===== config.mk =====
export PLATFORM = ihp-sg13g2
export DESIGN_NAME = mem_arbiter
export DESIGN_NICKNAME = d
export VERILOG_FILES = /design/src/rtl/mem_arbiter.sv
export SDC_FILE = /design/constraint.sdc
export NUM_CORES = 1
export LEC_CHECK = 0
export BUFFER_PORTS_ARGS = -buffer_cell sg13g2_buf_1
export CAP_MARGIN = 0
export CORE_UTILIZATION = 47
export CTS_CLUSTER_DIAMETER = 50
export CTS_CLUSTER_SIZE = 6
export DETAILED_ROUTE_END_ITERATION = 12
export HOLD_SLACK_MARGIN = 0.02
export PLACE_DENSITY = 0.88
export SLEW_MARGIN = 15
export SYNTH_ARGS = -nofsm -noshare
export SYNTH_HDL_FRONTEND = slang
export SYNTH_SLANG_ARGS = --single-unit
export TNS_END_PERCENT = 30

===== constraint.sdc =====
create_clock -name clk -period 2.9 [get_ports clk]
set_input_delay 0.145 -clock clk [delete_from_list [all_inputs] [get_ports clk]]
set_output_delay 0.145 -clock clk [all_outputs]
set_load 0.02 [all_outputs]

===== src/rtl/mem_arbiter.sv =====
// mem_arbiter: shares one pipelined, single-ported memory between I-cache
// block fills, D-cache block fills and D-cache write-through stores.
// A block fill is issued as WORDS_PER_BLOCK back-to-back 16-bit reads.
// Returned words are steered to the owning cache's fill port. Completion is
// reported with a one-cycle done pulse.
//
// Ports:
//   clk, rst                 clock; asynchronous active-low reset
//   icache_req/addr          I-cache miss request and byte address
//   dcache_req/wr/addr/wdata D-cache request (wr=1 store, wr=0 block fill)
//   mem_en/wr/addr/wdata     memory command
//   mem_rdata/mem_valid      in-order, fixed-latency read return
//   fill_addr/fill_data      word being written into a cache
//   icache_fill_we/dcache_fill_we  per-cache fill write enables
//   icache_stall/dcache_stall      hold the requesting pipeline stage
//   icache_done/dcache_done        one-cycle completion pulses
module mem_arbiter #(
  parameter int unsigned WORDS_PER_BLOCK = 8,
  parameter int unsigned ADDR_W          = 16
) (
  input  logic              clk,
  input  logic              rst,
  input  logic              icache_req,
  input  logic [ADDR_W-1:0] icache_addr,
  input  logic              dcache_req,
  input  logic              dcache_wr,
  input  logic [ADDR_W-1:0] dcache_addr,
  input  logic [15:0]       dcache_wdata,
  output logic              mem_en,
  output logic              mem_wr,
  output logic [ADDR_W-1:0] mem_addr,
  output logic [15:0]       mem_wdata,
  input  logic [15:0]       mem_rdata,
  input  logic              mem_valid,
  output logic [ADDR_W-1:0] fill_addr,
  output logic [15:0]       fill_data,
  output logic              icache_fill_we,
  output logic              dcache_fill_we,
  output logic              icache_stall,
  output logic              dcache_stall,
  output logic              icache_done,
  output logic              dcache_done
);

  localparam int unsigned       CNT_W    = $clog2(WORDS_PER_BLOCK);
  localparam logic [CNT_W-1:0]  LAST     = CNT_W'(WORDS_PER_BLOCK - 1);
  localparam logic [ADDR_W-1:0] BLK_MASK = ~ADDR_W'(2 * WORDS_PER_BLOCK - 1);

  typedef enum logic [1:0] {
    IDLE    = 2'd0,
    I_FILL  = 2'd1,
    D_FILL  = 2'd2,
    D_WRITE = 2'd3
  } state_t;

  state_t            state, next_state;
  logic [ADDR_W-1:0] base;
  logic [CNT_W-1:0]  issue_cnt;
  logic [CNT_W-1:0]  ret_cnt;
  logic              last_grant;
  // issue_cnt wraps after the last word, so a separate flag marks that
  // read commands are still being issued for the current block.
  logic              issuing;

  logic grant_d, grant_i;
  logic fill_active, ret_hit, last_ret;

  // Alternate on contention: the requester not served last time wins.
  assign grant_d = dcache_req & (~icache_req | ~last_grant);
  assign grant_i = icache_req & ~grant_d;

  assign fill_active = (state == I_FILL) || (state == D_FILL);
  assign ret_hit     = fill_active & mem_valid;
  assign last_ret    = ret_hit & (ret_cnt == LAST);

  always_comb begin
    next_state = state;
    unique case (state)
      IDLE: begin
        if (grant_d)      next_state = dcache_wr ? D_WRITE : D_FILL;
        else if (grant_i) next_state = I_FILL;
      end
      I_FILL, D_FILL: if (last_ret) next_state = IDLE;
      D_WRITE:        next_state = IDLE;
      default:        next_state = IDLE;
    endcase
  end

  always_comb begin
    mem_en         = 1'b0;
    mem_wr         = 1'b0;
    mem_addr       = '0;
    mem_wdata      = '0;
    fill_addr      = '0;
    fill_data      = '0;
    icache_fill_we = 1'b0;
    dcache_fill_we = 1'b0;
    icache_done    = 1'b0;
    dcache_done    = 1'b0;
    if (state == D_WRITE) begin
      mem_en      = 1'b1;
      mem_wr      = 1'b1;
      mem_addr    = dcache_addr;
      mem_wdata   = dcache_wdata;
      dcache_done = 1'b1;
    end
    if (fill_active && issuing) begin
      mem_en   = 1'b1;
      mem_addr = base + ADDR_W'({issue_cnt, 1'b0});
    end
    if (ret_hit) begin
      fill_addr      = base + ADDR_W'({ret_cnt, 1'b0});
      fill_data      = mem_rdata;
      icache_fill_we = (state == I_FILL);
      dcache_fill_we = (state == D_FILL);
      icache_done    = last_ret & (state == I_FILL);
      dcache_done    = last_ret & (state == D_FILL);
    end
  end

  assign icache_stall = icache_req & ~icache_done;
  assign dcache_stall = dcache_req & ~dcache_done;

  always_ff @(posedge clk or negedge rst) begin
    if (!rst) begin
      state      <= IDLE;
      base       <= '0;
      issue_cnt  <= '0;
      ret_cnt    <= '0;
      last_grant <= 1'b0;
      issuing    <= 1'b0;
    end else begin
      state <= next_state;
      unique case (state)
        IDLE: begin
          if (grant_d || grant_i) begin
            base       <= (grant_d ? dcache_addr : icache_addr) & BLK_MASK;
            issue_cnt  <= '0;
            ret_cnt    <= '0;
            last_grant <= grant_d;
            issuing    <= ~(grant_d & dcache_wr);
          end
        end
        I_FILL, D_FILL: begin
          if (issuing) begin
            issue_cnt <= issue_cnt + 1'b1;
            if (issue_cnt == LAST) issuing <= 1'b0;
          end
          if (ret_hit) ret_cnt <= ret_cnt + 1'b1;
        end
        default: ;
      endcase
    end
  end

endmodule

* Yosys cells after proc, flatten, opt, wreduce, memory -nomap -nowiden
Cells that the tools add are included. W data, S select, Z words.
Cells by class: add/sub/neg operators 4, equality and inequality tests 10, muxes and demuxes 26, bitwise logic cells 16, reduce and logical (&&, ||, !) cells 11
Operators with widths (count):
- $mux W16 | 6
- $add A16 B4 Y16 | 2
- $pmux W3 S2 | 2
- $mux W1 | 10
- $and A1 B1 Y1 | 9
- $mux W3 | 3
- $ne A2 B2 Y1 const B | 4
- $add A3 B1 Y3 const B | 2
- $eq A3 B3 Y1 const B | 2
- $mux W2 | 3
- $not A1 Y1 | 6
- $pmux W2 S3 | 1
- $reduce_and A2 Y1 | 3
- $reduce_and A3 Y1 | 2
- $eq A2 B2 Y1 const B | 2
- $ne A3 B3 Y1 const B | 1
- $eq A2 B1 Y1 const B | 1
- $logic_not A2 Y1 | 1
- $logic_or A1 B1 Y1 | 2
- $pmux W1 S2 | 1
- $reduce_bool A2 Y1 | 1
- $reduce_or A2 Y1 | 1
- $logic_and A1 B1 Y1 | 1
- $or A1 B1 Y1 | 1
Storage, ports and cells: register bits after elaboration 22, input port bits 70, output and inout port bits 72, logic and storage cells 73

* Longest topological paths before layout
Gate-level depths: netlist of run 1.
depth in word-level cells 8, depth in mapped cells 7

* Least setup slack after synthesis of run 1
No wires, ideal clock.
path type register -> output, start reg ret_cnt[0], end out icache_stall, arrival 0.941 ns, required time 2.755 ns, slack 1.814 ns, cell stages (with the launch flop) 4, cell sequence dfrbpq_1 -> nand4_1 -> nor3_1 -> nor2b_1
On the way: longest elaborated chain between the ends 6
Ends and longest elaborated chain:
- from (decl) | line 59 | logic [CNT_W-1:0] ret_cnt;
- from (signal assigned) | line 149 | if (ret_hit) ret_cnt <= ret_cnt + 1'b1;
- $eq A3 B3 Y1 | line 74 | assign last_ret = ret_hit & (ret_cnt == LAST);
- $and A1 B1 Y1 | line 74
- $and A1 B1 Y1 | line 116 | icache_done = last_ret & (state == I_FILL);
- $mux W1 | line 111 | if (ret_hit) begin
- named net icache_done | line 41 | output logic icache_done,
- $not A1 Y1 | line 121 | assign icache_stall = icache_req & ~icache_done;
- $and A1 B1 Y1 | line 121
- to (decl) | line 39 | output logic icache_stall,
The timed path passes the listed nets, and every way through them passes these cells.

* Final worst setup path of run 1
start reg state[1], end out mem_addr[14]
On the way: longest elaborated chain between the ends 4
Ends and longest elaborated chain:
- from (decl) | line 56 | state_t state, next_state;
- from (signal assigned) | line 133 | state <= next_state;
- $eq A2 B1 Y1 / $eq A2 B2 Y1 (equally long branches) | line 72 | assign fill_active = (state == I_FILL) || (state == D_FILL);
- $logic_or A1 B1 Y1 | line 72
- $logic_and A1 B1 Y1 | line 107 | if (fill_active && issuing) begin
- $mux W16 * | line 107
- to (decl) | line 31 | output logic [ADDR_W-1:0] mem_addr,
Every way passes the cells marked *; elsewhere a longest branch is shown, timed or not.

==> results of run 1 <==
==> logic make-up after synthesis <==
family          share of synthesized area, %
simple gates                           23.13
buf+inv                                15.17
compound gates                         11.75
mux                                    15.00
flops                                  34.26
xor+xnor                              0.4614
other cells                           0.2307
==> final cells by class <==
type / instances / area, um^2
Tie cell: 1 / 7.258
Multi-Input combinational cell: 143 / 1584
Sequential cell: 22 / 1078
Fill cell: 382 / 2440
Clock inverter: 2 / 10.89
Clock buffer: 5 / 72.58
Timing Repair Buffer: 156 / 1132
Inverter: 21 / 114.3
==> tightest hold or removal path, delay by kind of cell <==
kind,cells,cell delay (ps)
AO/OA/AOI/OAI,2,140
buffers and inverters,1,60
==> flip-flops by register name, summed over array words and instances (netlist names) <==
register and cells:
issuing 1, ret_cnt 3, state 2, last_grant 1
base 12, issue_cnt 3
==> stage by stage <==
stage | setup WS [ps] | hold WS (ps)
after CTS | 1194 | 171.5
after global routing | 1065 | 181.3
after floorplan | 1814 | 242.0
after global placement | 1479 | 307.1
final | 1210 | 179.1
after detailed placement | 1419 | 316.1
==> synthesized netlist by cell type, drive strengths merged <==
cell / count / area share, %
a22oi: 15 / 5.2
dfrbpq: 22 / 34
xor2: 1 / 0.46
a221oi: 4 / 1.8
nand2: 8 / 1.8
nor3: 1 / 0.29
mux2: 26 / 15
nand2b: 5 / 1.4
inv: 21 / 3.6
tielo: 1 / 0.23
nor2b: 3 / 0.87
a21oi: 8 / 2.5
buf: 17 / 12
nand4: 1 / 0.35
and3: 1 / 0.40
and2: 54 / 16
nor2: 4 / 0.92
nand3: 5 / 1.4
o21ai: 5 / 1.4
a21o: 2 / 0.81
==> layer usage <==
| layer | share of wire [%] | vias to the layer above |
|---|---|---|
| Metal4 | 2.0 | 0 |
| Metal3 | 50 | 36 |
| Metal2 | 48 | 775 |
| Metal5 | 0 | - |
| Metal1 | - | 983 |
==> worst paths after layout <==
| kind | startpoint | endpoint | slack (ps) | depth (start not counted) |
|---|---|---|---|---|
| worst max-delay path | state[1]$_DFFE_PN0P_ | mem_addr[14] | 1210 | 7 |
| worst min-delay path | dcache_wr | issuing$_DFFE_PN0P_ | 180 | 3 |
| worst max register to register | state[1]$_DFFE_PN0P_ | issuing$_DFFE_PN0P_ | 1580 | 7 |
| worst min register to register | issue_cnt[2]$_DFFE_PN0P_ | issue_cnt[2]$_DFFE_PN0P_ | 320 | 2 |
| max in group asynchronous | rst | base[10]$_DFFE_PN0P_ | 2310 | 2 |
| min in group asynchronous | rst | state[0]$_DFFE_PN0P_ | 290 | 1 |
==> power groups by stage <==
stage	clock [mW]	combinational [mW]	sequential (mW)
finish	0.131	0.992	0.690
global route	0.146	1.09	0.708
global placement	0	0.973	0.689
detailed placement	0	0.996	0.696
CTS	0.135	1.00	0.691
floorplan	0	0.888	0.668
==> flow_summary.ini, run 1 <==
[status]
status = completed

[placed_design]
placed_cell_area_mm2 = 0.003915
hpwlAfterDp_um = 7263
globalplace.congestion = 0.6171
placed_cells = 343
io_buffers = 136

[cts]
ctsResizeCount = 0
cts.root.buffer_cell = sg13g2_buf_4
cts-buffers-inserted = 5
clk_latency_ps = 190
post_cts_hold_buffer_count = 0
cts.sinks = 22
cts_tree = done
ctsHtreeMaxLevel = 2
clkTransAtPathRegs_ps = 40
post_cts_setup_buffers = 0
clockBufferDepth = 2

[cells_and_area]
area_growth_syn_to_layout_pct = 27.11
post_route_cells_drive_above_1_share_pct = 1.714
final_cell_mix = sg13g2_buf_1, sg13g2_and2_1, sg13g2_mux2_1, sg13g2_inv_1, sg13g2_dfrbpq_1
finish.utilization_pct = 62.10
final_nets = 420
finalNonFillerCells = 350
antenna_cells_inserted = 0
stdcell_area_mm2 = 0.003999
mostFrequentLayoutCell = sg13g2_buf_1

[run]
max_cap_viol_count = 0

[setup_path]
critical_path.cell_chain = xor2_1 > and2_1 > buf_1 > buf_1 > a22oi_1 > inv_1 > buf_1
crit_path_start_kind = flip-flop
criticalPathCategory = reg2out
critPathBufInv = 4
cp_common_cell = sg13g2_buf_1
arrival_ps = 1550
timing.critical_path.max_delay_family = buffers and inverters
crit_required_ps = 2760
slowest_delay_ps = 270
worstSetupEndpointType = output port
timing.critical_path.slowest_stage_cell = sg13g2_xor2_1
timing.critical_path.fanout_max = 7

[sta]
timing.fmax_ghz = 0.5916
final_max_slew_viol_count = 0
final_hold_viol_count = 0
clock-skew-final_ps = 3.522
drv_fanout = 0
timing.final.crit_share_pct = 58.29
setup_tns_ps = 0
unrepaired_setup_endpoints_after_global_routing = false
slew_headroom_pct = 88.64
final.min_clock_period_ps = 1690
finalSetupViolCount = 0
worst_slew_pin_slew_ps = 284.8

[global_route]
antenna_violations_before_repair = 0
gr-usage-metal4_pct = 0.03489
grt_pass1_wl_um = 12870
grt_usage_pct = 8.377
first_global_vias = 1850
grtUsagemetal2_pct = 20.06
total_gr_overflow = 0
top_usage_layer = Metal2
grt_start_max_net_pins = 9
gr_layer_usage_metal3_pct = 14.15

[floorplan]
number_of_placement_rows = 21
initial_core_util_pct = 48.86
die_h_um = 116.8
die_width_um = 116.8
die-area_mm2 = 0.01365
core_area_mm2 = 0.006439
i_o_pin_count = 142
num_tap_cells = 0

[route]
vias = 1794
drt-wirelength-per-cell_um = 23.74
wire_length_on_metal2_um = 3960
routed-wl-metal3_um = 4178
remaining_drc_errors = 0
antenna_violating_nets_post_route = 0
drt-vias-per-instance = 5.126
drt_iter0_drc = 51
drt_first_pass_iters = 4
dr_wl_metal4_um = 170
detail_route.wirelength_um = 8309

[pwr]
cell_internal_pwr_mw = 1.081
pwr-share-clk_pct = 7.2
power.density_mw_per_mm2 = 453.7
power.net_switching_mw = 0.7329
share_comb_of_total_power_pct = 54.7
power.sequential.fraction_pct = 38.1
power.share.switching_pct = 40.40
post-layout-total-power_mw = 1.814
vdd_ir_drop_max_mv = 3.459
cellLeakagePower_nw = 167.7

[logic_synthesis]
synth_seq_cells = 22
synth.net_count = 274
yosysUniqueCellTypes = 25
mean_cell_area_of_the_mapped_netlist_um2 = 15.42
netlist_area_mm2 = 0.003146
syn_inst = 204
synth-seq-area-share_pct = 34.26
yosysWarnings = 1

[hold_path]
hold_class = in2reg
No activity file was read; power rests on OpenSTA's default activity.
==> run 2: changes to the inputs <==
--- a/config.mk
+++ b/config.mk
@@ -7,12 +7,13 @@
 export LEC_CHECK = 0
 export BUFFER_PORTS_ARGS = -buffer_cell sg13g2_buf_1
 export CAP_MARGIN = 0
-export CORE_UTILIZATION = 47
+export CORE_ASPECT_RATIO = 1.75
+export CORE_UTILIZATION = 44
 export CTS_CLUSTER_DIAMETER = 50
 export CTS_CLUSTER_SIZE = 6
 export DETAILED_ROUTE_END_ITERATION = 12
 export HOLD_SLACK_MARGIN = 0.02
-export PLACE_DENSITY = 0.88
+export PLACE_DENSITY = 0.83
 export SLEW_MARGIN = 15
 export SYNTH_ARGS = -nofsm -noshare
 export SYNTH_HDL_FRONTEND = slang
==> constraint.sdc (replaced) <==
create_clock -name clk -period 1.7 [get_ports clk]
set_input_delay 0.085 -clock clk [delete_from_list [all_inputs] [get_ports clk]]
set_output_delay 0.085 -clock clk [all_outputs]
set_load 0.02 [all_outputs]
==> run 2 against run 1 <==
Flip-flop and latch count did not move; core utilization fell by 4.5 points; die area is 6.5% higher; hold slack got worse by 52 ps; power up 71%; combinational power rose by 72%; routed wire length is 3.9% higher; critical path type unchanged; highest routed layer unchanged; final cell count stayed put; worst setup slack worse by 920 ps; global-route usage barely moved; clock-buffer cell count is the same; non-clock buffer count did not move.
==> flow_summary.ini, run 2 (synthesis results as in run 1) <==
[cells_and_area]
mostFrequentLayoutCell = sg13g2_buf_1
final_nets = 420
area_growth_syn_to_layout_pct = 27.16
reg.largest.list = base (12), issue_cnt (3), ret_cnt (3)
register_ranked_first_by_flip_flop_count = base
post_route_cells_drive_above_1_share_pct = 2.000
largest_register_ffs = 12
final_cell_mix = sg13g2_buf_1, sg13g2_and2_1, sg13g2_mux2_1, sg13g2_inv_1, sg13g2_dfrbpq_1
antenna_cells_inserted = 0
finish.utilization_pct = 57.60
num-fill-cells = 398
stdcell_area_mm2 = 0.004001
finalNonFillerCells = 350

[sta]
unrepaired_setup_endpoints_after_global_routing = false
setup_tns_ps = 0
slew_headroom_pct = 87.90
final_max_slew_viol_count = 0
fin_ws_ps = 287.3
worst_slew_pin_slew_ps = 303.3
clock-skew-final_ps = 2.258
timing.final.crit_share_pct = 83.10
final_hold_viol_count = 0
drv_fanout = 0
timing.fmax_ghz = 0.7079
finalSetupViolCount = 0
timing.hold.ws_ps = 127.6
final.min_clock_period_ps = 1413

[setup_path]
critPathBufInv = 3
timing.critical_path.max_delay_family = buffers and inverters
critical_path.cell_chain = xor2_1 > and2_1 > buf_2 > a22oi_1 > inv_1 > buf_1
crit_path_start_kind = flip-flop
arrival_ps = 1330
slowest_delay_ps = 240
timing.critical_path.fanout_max = 8
worstSetupEndpointType = output port
crit_required_ps = 1620
criticalPathCategory = reg2out
timing.critical_path.slowest_stage_cell = sg13g2_xor2_1

[pwr]
pwr-share-clk_pct = 7.3
power.density_mw_per_mm2 = 774.5
cell_internal_pwr_mw = 1.845
vdd_ir_drop_max_mv = 3.936
share_comb_of_total_power_pct = 55.0
power.net_switching_mw = 1.254
cellLeakagePower_nw = 204.2
power.sequential.fraction_pct = 37.6
power.share.switching_pct = 40.47
post-layout-total-power_mw = 3.099

[cts]
clkTransAtPathRegs_ps = 40
cts_tree = done
cts-buffers-inserted = 5
clk_latency_ps = 190
ctsResizeCount = 0
ctsHtreeMaxLevel = 2
cts.root.buffer_cell = sg13g2_buf_4
clockBufferDepth = 2
post_cts_hold_buffer_count = 0
cts.sinks = 22
post_cts_setup_buffers = 0

[floorplan]
initial_core_util_pct = 45.30
die_width_um = 98.92
number_of_placement_rows = 29
die_h_um = 146.9
core_area_mm2 = 0.006946
num_tap_cells = 0
i_o_pin_count = 142
die-area_mm2 = 0.01453

[global_route]
grt_usage_pct = 8.393
total_gr_overflow = 0
antenna_violations_before_repair = 0
grt_start_max_net_pins = 9
first_global_vias = 1860
grt_pass1_wl_um = 13170

[status]
status = completed

[placed_design]
detailedPlace.worstSlack_ps = 494.3
placed_cells = 343
globalplace.congestion = 0.5904
placed_cell_area_mm2 = 0.003917
io_buffers = 136
hpwlAfterDp_um = 7487

[route]
dr_wl_metal4_um = 38
drt-wirelength-per-cell_um = 24.67
remaining_drc_errors = 0
wire_length_on_metal2_um = 5255
vias = 1795
detail_route.wirelength_um = 8636
drt_first_pass_iters = 4
routed-wl-metal3_um = 3342
antenna_violating_nets_post_route = 0
drt_iter0_drc = 83
drt-vias-per-instance = 5.129

[run]
max_cap_viol_count = 0

[hold_path]
hold_class = in2reg
==> run 2: cell types whose count changed in the layout (fill, tap and decap cells not counted) <==
cell / delta
sg13g2_buf_1: -1
sg13g2_buf_2: +1
==> run 2: cell type report <==
cell class / count / area [um^2] / area share (%)
clock buffers: 5 / 72.58 / 1.814
clock inverters: 2 / 10.89 / 0.2721
inverters: 21 / 114.3 / 2.857
multi-input cells: 143 / 1584 / 39.59
flip-flops and latches: 22 / 1078 / 26.94
tie cells: 1 / 7.258 / 0.1814
repair buffers: 156 / 1134 / 28.34
==> run 2: final timing paths <==
| kind | end | slack (ps) | cells past startpoint | startpoint |
|---|---|---|---|---|
| max | mem_addr[4] | 290 | 6 | state[1]$_DFFE_PN0P_ |
| min | issuing$_DFFE_PN0P_ | 130 | 3 | dcache_wr |
| min reg2reg | issue_cnt[2]$_DFFE_PN0P_ | 320 | 2 | issue_cnt[2]$_DFFE_PN0P_ |
| max reg2reg | issuing$_DFFE_PN0P_ | 650 | 5 | state[0]$_DFFE_PN0P_ |
| min in group asynchronous | issue_cnt[0]$_DFFE_PN0P_ | 170 | 1 | rst |
| max in group asynchronous | base[15]$_DFFE_PN0P_ | 1060 | 3 | rst |
==> run 2: worst reg2reg max path, delay by kind of cell, from the launching register on <==
kind / cells / stage delay [ps]
AOI/OAI and AO/OA: 2 / 190
DFF: 1 / 200
buffers and inverters: 1 / 240
and+or+nand+nor: 2 / 310
==> run 2: power by group through the flow <==
stage / logic, mW / clock network, mW / registers (mW)
after CTS: 1.72 / 0.232 / 1.17
final: 1.71 / 0.228 / 1.17
after detailed placement: 1.72 / 0 / 1.18
after global placement: 1.68 / 0 / 1.17
after global routing: 1.88 / 0.255 / 1.19
after floorplan: 1.52 / 0 / 1.14
==> run 2: per-layer routing <==
metal	global-route usage, %	vias up	share of wire [%]
Metal4	0	0	0.44
Metal5	0	-	0
Metal2	23.51	801	61
Metal3	11.34	12	39
Metal1	-	982	-
==> run 3: changes to the inputs <==
--- a/config.mk
+++ b/config.mk
@@ -8,12 +8,12 @@
 export BUFFER_PORTS_ARGS = -buffer_cell sg13g2_buf_1
 export CAP_MARGIN = 0
 export CORE_ASPECT_RATIO = 1.75
-export CORE_UTILIZATION = 44
+export CORE_UTILIZATION = 39
 export CTS_CLUSTER_DIAMETER = 50
 export CTS_CLUSTER_SIZE = 6
 export DETAILED_ROUTE_END_ITERATION = 12
 export HOLD_SLACK_MARGIN = 0.02
-export PLACE_DENSITY = 0.83
+export PLACE_DENSITY = 0.78
 export SLEW_MARGIN = 15
 export SYNTH_ARGS = -nofsm -noshare
 export SYNTH_HDL_FRONTEND = slang
==> constraint.sdc (replaced) <==
create_clock -name clk -period 1.15 [get_ports clk]
set_input_delay 0.0575 -clock clk [delete_from_list [all_inputs] [get_ports clk]]
set_output_delay 0.0575 -clock clk [all_outputs]
set_load 0.02 [all_outputs]
==> run 3 against run 2 <==
The run now ends with setup timing unresolved; register-to-register slack got worse by 570 ps; flip-flop and latch count unchanged; sequential power increased by 50%; clock skew increased by 0.51 ps; power increased by 77%; combinational power increased by 99%; final cell count increased by 4.3%; routed wire length increased by 8.8%; global-route usage decreased by 0.41 points; clock power increased by 45%; highest routed layer unchanged.
==> flow_summary.ini, run 3 (synthesis results as in run 1) <==
[floorplan]
die-area_mm2 = 0.01583
number_of_placement_rows = 31
die_h_um = 153.8
core_area_mm2 = 0.007875
i_o_pin_count = 142
die_width_um = 102.9
num_tap_cells = 0
initial_core_util_pct = 39.95

[sta]
setup_tns_ps = -4.579
final_max_slew_viol_count = 0
slew_headroom_pct = 91.13
unrepaired_setup_endpoints_after_global_routing = true
drv_fanout = 0
final.min_clock_period_ps = 1153
fin_ws_ps = -2.571
clock-skew-final_ps = 2.766
final_hold_viol_count = 0
finalSetupViolCount = 2
timing.final.crit_share_pct = 100.2
timing.fmax_ghz = 0.8676
worst_slew_pin_slew_ps = 222.5

[cts]
cts.sinks = 22
cts-buffers-inserted = 5
clockBufferDepth = 2
cts_tree = done
post_cts_hold_buffer_count = 0
cts.root.buffer_cell = sg13g2_buf_4
clk_latency_ps = 190
clkTransAtPathRegs_ps = 40
ctsHtreeMaxLevel = 2

[cells_and_area]
post_route_cells_drive_above_1_share_pct = 21.92
num-fill-cells = 420
finalNonFillerCells = 365
largest_register_ffs = 12
register_ranked_first_by_flip_flop_count = base
stdcell_area_mm2 = 0.004612
area_growth_syn_to_layout_pct = 46.60
mostFrequentLayoutCell = sg13g2_buf_1
final_cell_mix = sg13g2_buf_1, sg13g2_and2_1, sg13g2_buf_2, sg13g2_mux2_1, sg13g2_buf_8
final_nets = 435
antenna_cells_inserted = 0
reg.largest.list = base (12), issue_cnt (3), ret_cnt (3)

[hold_path]
hold_class = in2reg

[setup_path]
arrival_ps = 1100
timing.critical_path.max_delay_family = simple AND/OR/NAND/NOR gates
crit_path_start_kind = flip-flop
worstSetupEndpointType = output port
slowest_delay_ps = 230
critical_path.cell_chain = xor2_1 > and2_2 > buf_8 > and2_2 > buf_8
timing.critical_path.slowest_stage_cell = sg13g2_and2_2
timing.critical_path.fanout_max = 8
crit_required_ps = 1090
criticalPathCategory = reg2out
critPathBufInv = 2

[route]
antenna_violating_nets_post_route = 0
remaining_drc_errors = 0
drt-wirelength-per-cell_um = 25.75
drt_first_pass_iters = 4
drt_iter0_drc = 146
detail_route.wirelength_um = 9397
vias = 1914
drt-vias-per-instance = 5.244

[placed_design]
placed_cells = 347
io_buffers = 136
placed_cell_area_mm2 = 0.003963
hpwlAfterDp_um = 7642
globalplace.congestion = 0.5831

[global_route]
gr_layer_usage_metal3_pct = 9.112
grt_start_max_net_pins = 9
grtUsagemetal2_pct = 25.03
top_usage_layer = Metal2
grt_usage_pct = 7.979
grt_pass1_wl_um = 13490
antenna_violations_before_repair = 0
gr-usage-metal4_pct = 0
total_gr_overflow = 0
first_global_vias = 1853

[pwr]
cellLeakagePower_nw = 246.1
power.density_mw_per_mm2 = 1188
vdd_ir_drop_max_mv = 10.09
post-layout-total-power_mw = 5.481

[run]
max_cap_viol_count = 0

[status]
violated_checks = setup timing
status = complete, but fails checks
[run 3: cell types whose count changed in the layout (fill, tap and decap cells not counted), sizes merged]
cell,previous run,this run
buf,161,176
[run 3: final timing paths]
kind / start / to / slack (ps) / cells past startpoint
max: state[1]$_DFFE_PN0P_ / fill_addr[4] / -3 / 5
min: dcache_wr / issuing$_DFFE_PN0P_ / 90 / 3
max reg2reg: state[1]$_DFFE_PN0P_ / base[10]$_DFFE_PN0P_ / 80 / 5
min reg2reg: base[13]$_DFFE_PN0P_ / base[13]$_DFFE_PN0P_ / 330 / 1
max in group asynchronous: rst / base[5]$_DFFE_PN0P_ / 660 / 2
min in group asynchronous: rst / issue_cnt[0]$_DFFE_PN0P_ / 190 / 1
[run 3: repair_timing]
action                     CTS  global route
setup buffers                5             6
gates resized for setup     58            38
pin swaps                   14             5
setup endpoints to repair   46            68
[run 3: through the flow]
step	hold WS, ps	util [%]	worst slack, ps
CTS	85.88	55.92	-18.17
global placement	289.6	50.32	81.71
finish	90.33	58.57	-2.571
global route	87.16	58.57	-70.53
floorplan	154.5	-	151.9
detailed placement	293.6	50.32	43.91
[run 3: layer usage]
layer / wire [um] / part of all wire, % / vias to the layer above
Metal1: - / - / 1011
Metal2: 6210 / 66 / 865
Metal3: 3001 / 32 / 38
Metal4: 185 / 2.0 / 0
Metal5: 0 / 0 / -
[run 3: power by group]
group          internal [mW]  switching (mW)  total [mW]
logic                   1.73            1.67        3.40
clock network          0.165           0.165       0.330
registers               1.54           0.205        1.75
total                   3.44            2.04        5.48
[run 3: area by class of cell]
class,instances,area (um^2),area share (%)
clock buffer,5,72.58,1.574
sequential,22,1081,23.45
timing repair buffer,171,1722,37.33
multi-input combinational,143,1604,34.78
inverter,21,114.3,2.478
tie,1,7.258,0.1574
clock inverter,2,10.89,0.2360
[run 3: worst min-delay path, stage by stage]
cell and delay, ps:
sg13g2_buf_1 60, sg13g2_a21oi_1 60, sg13g2_a21o_1 80
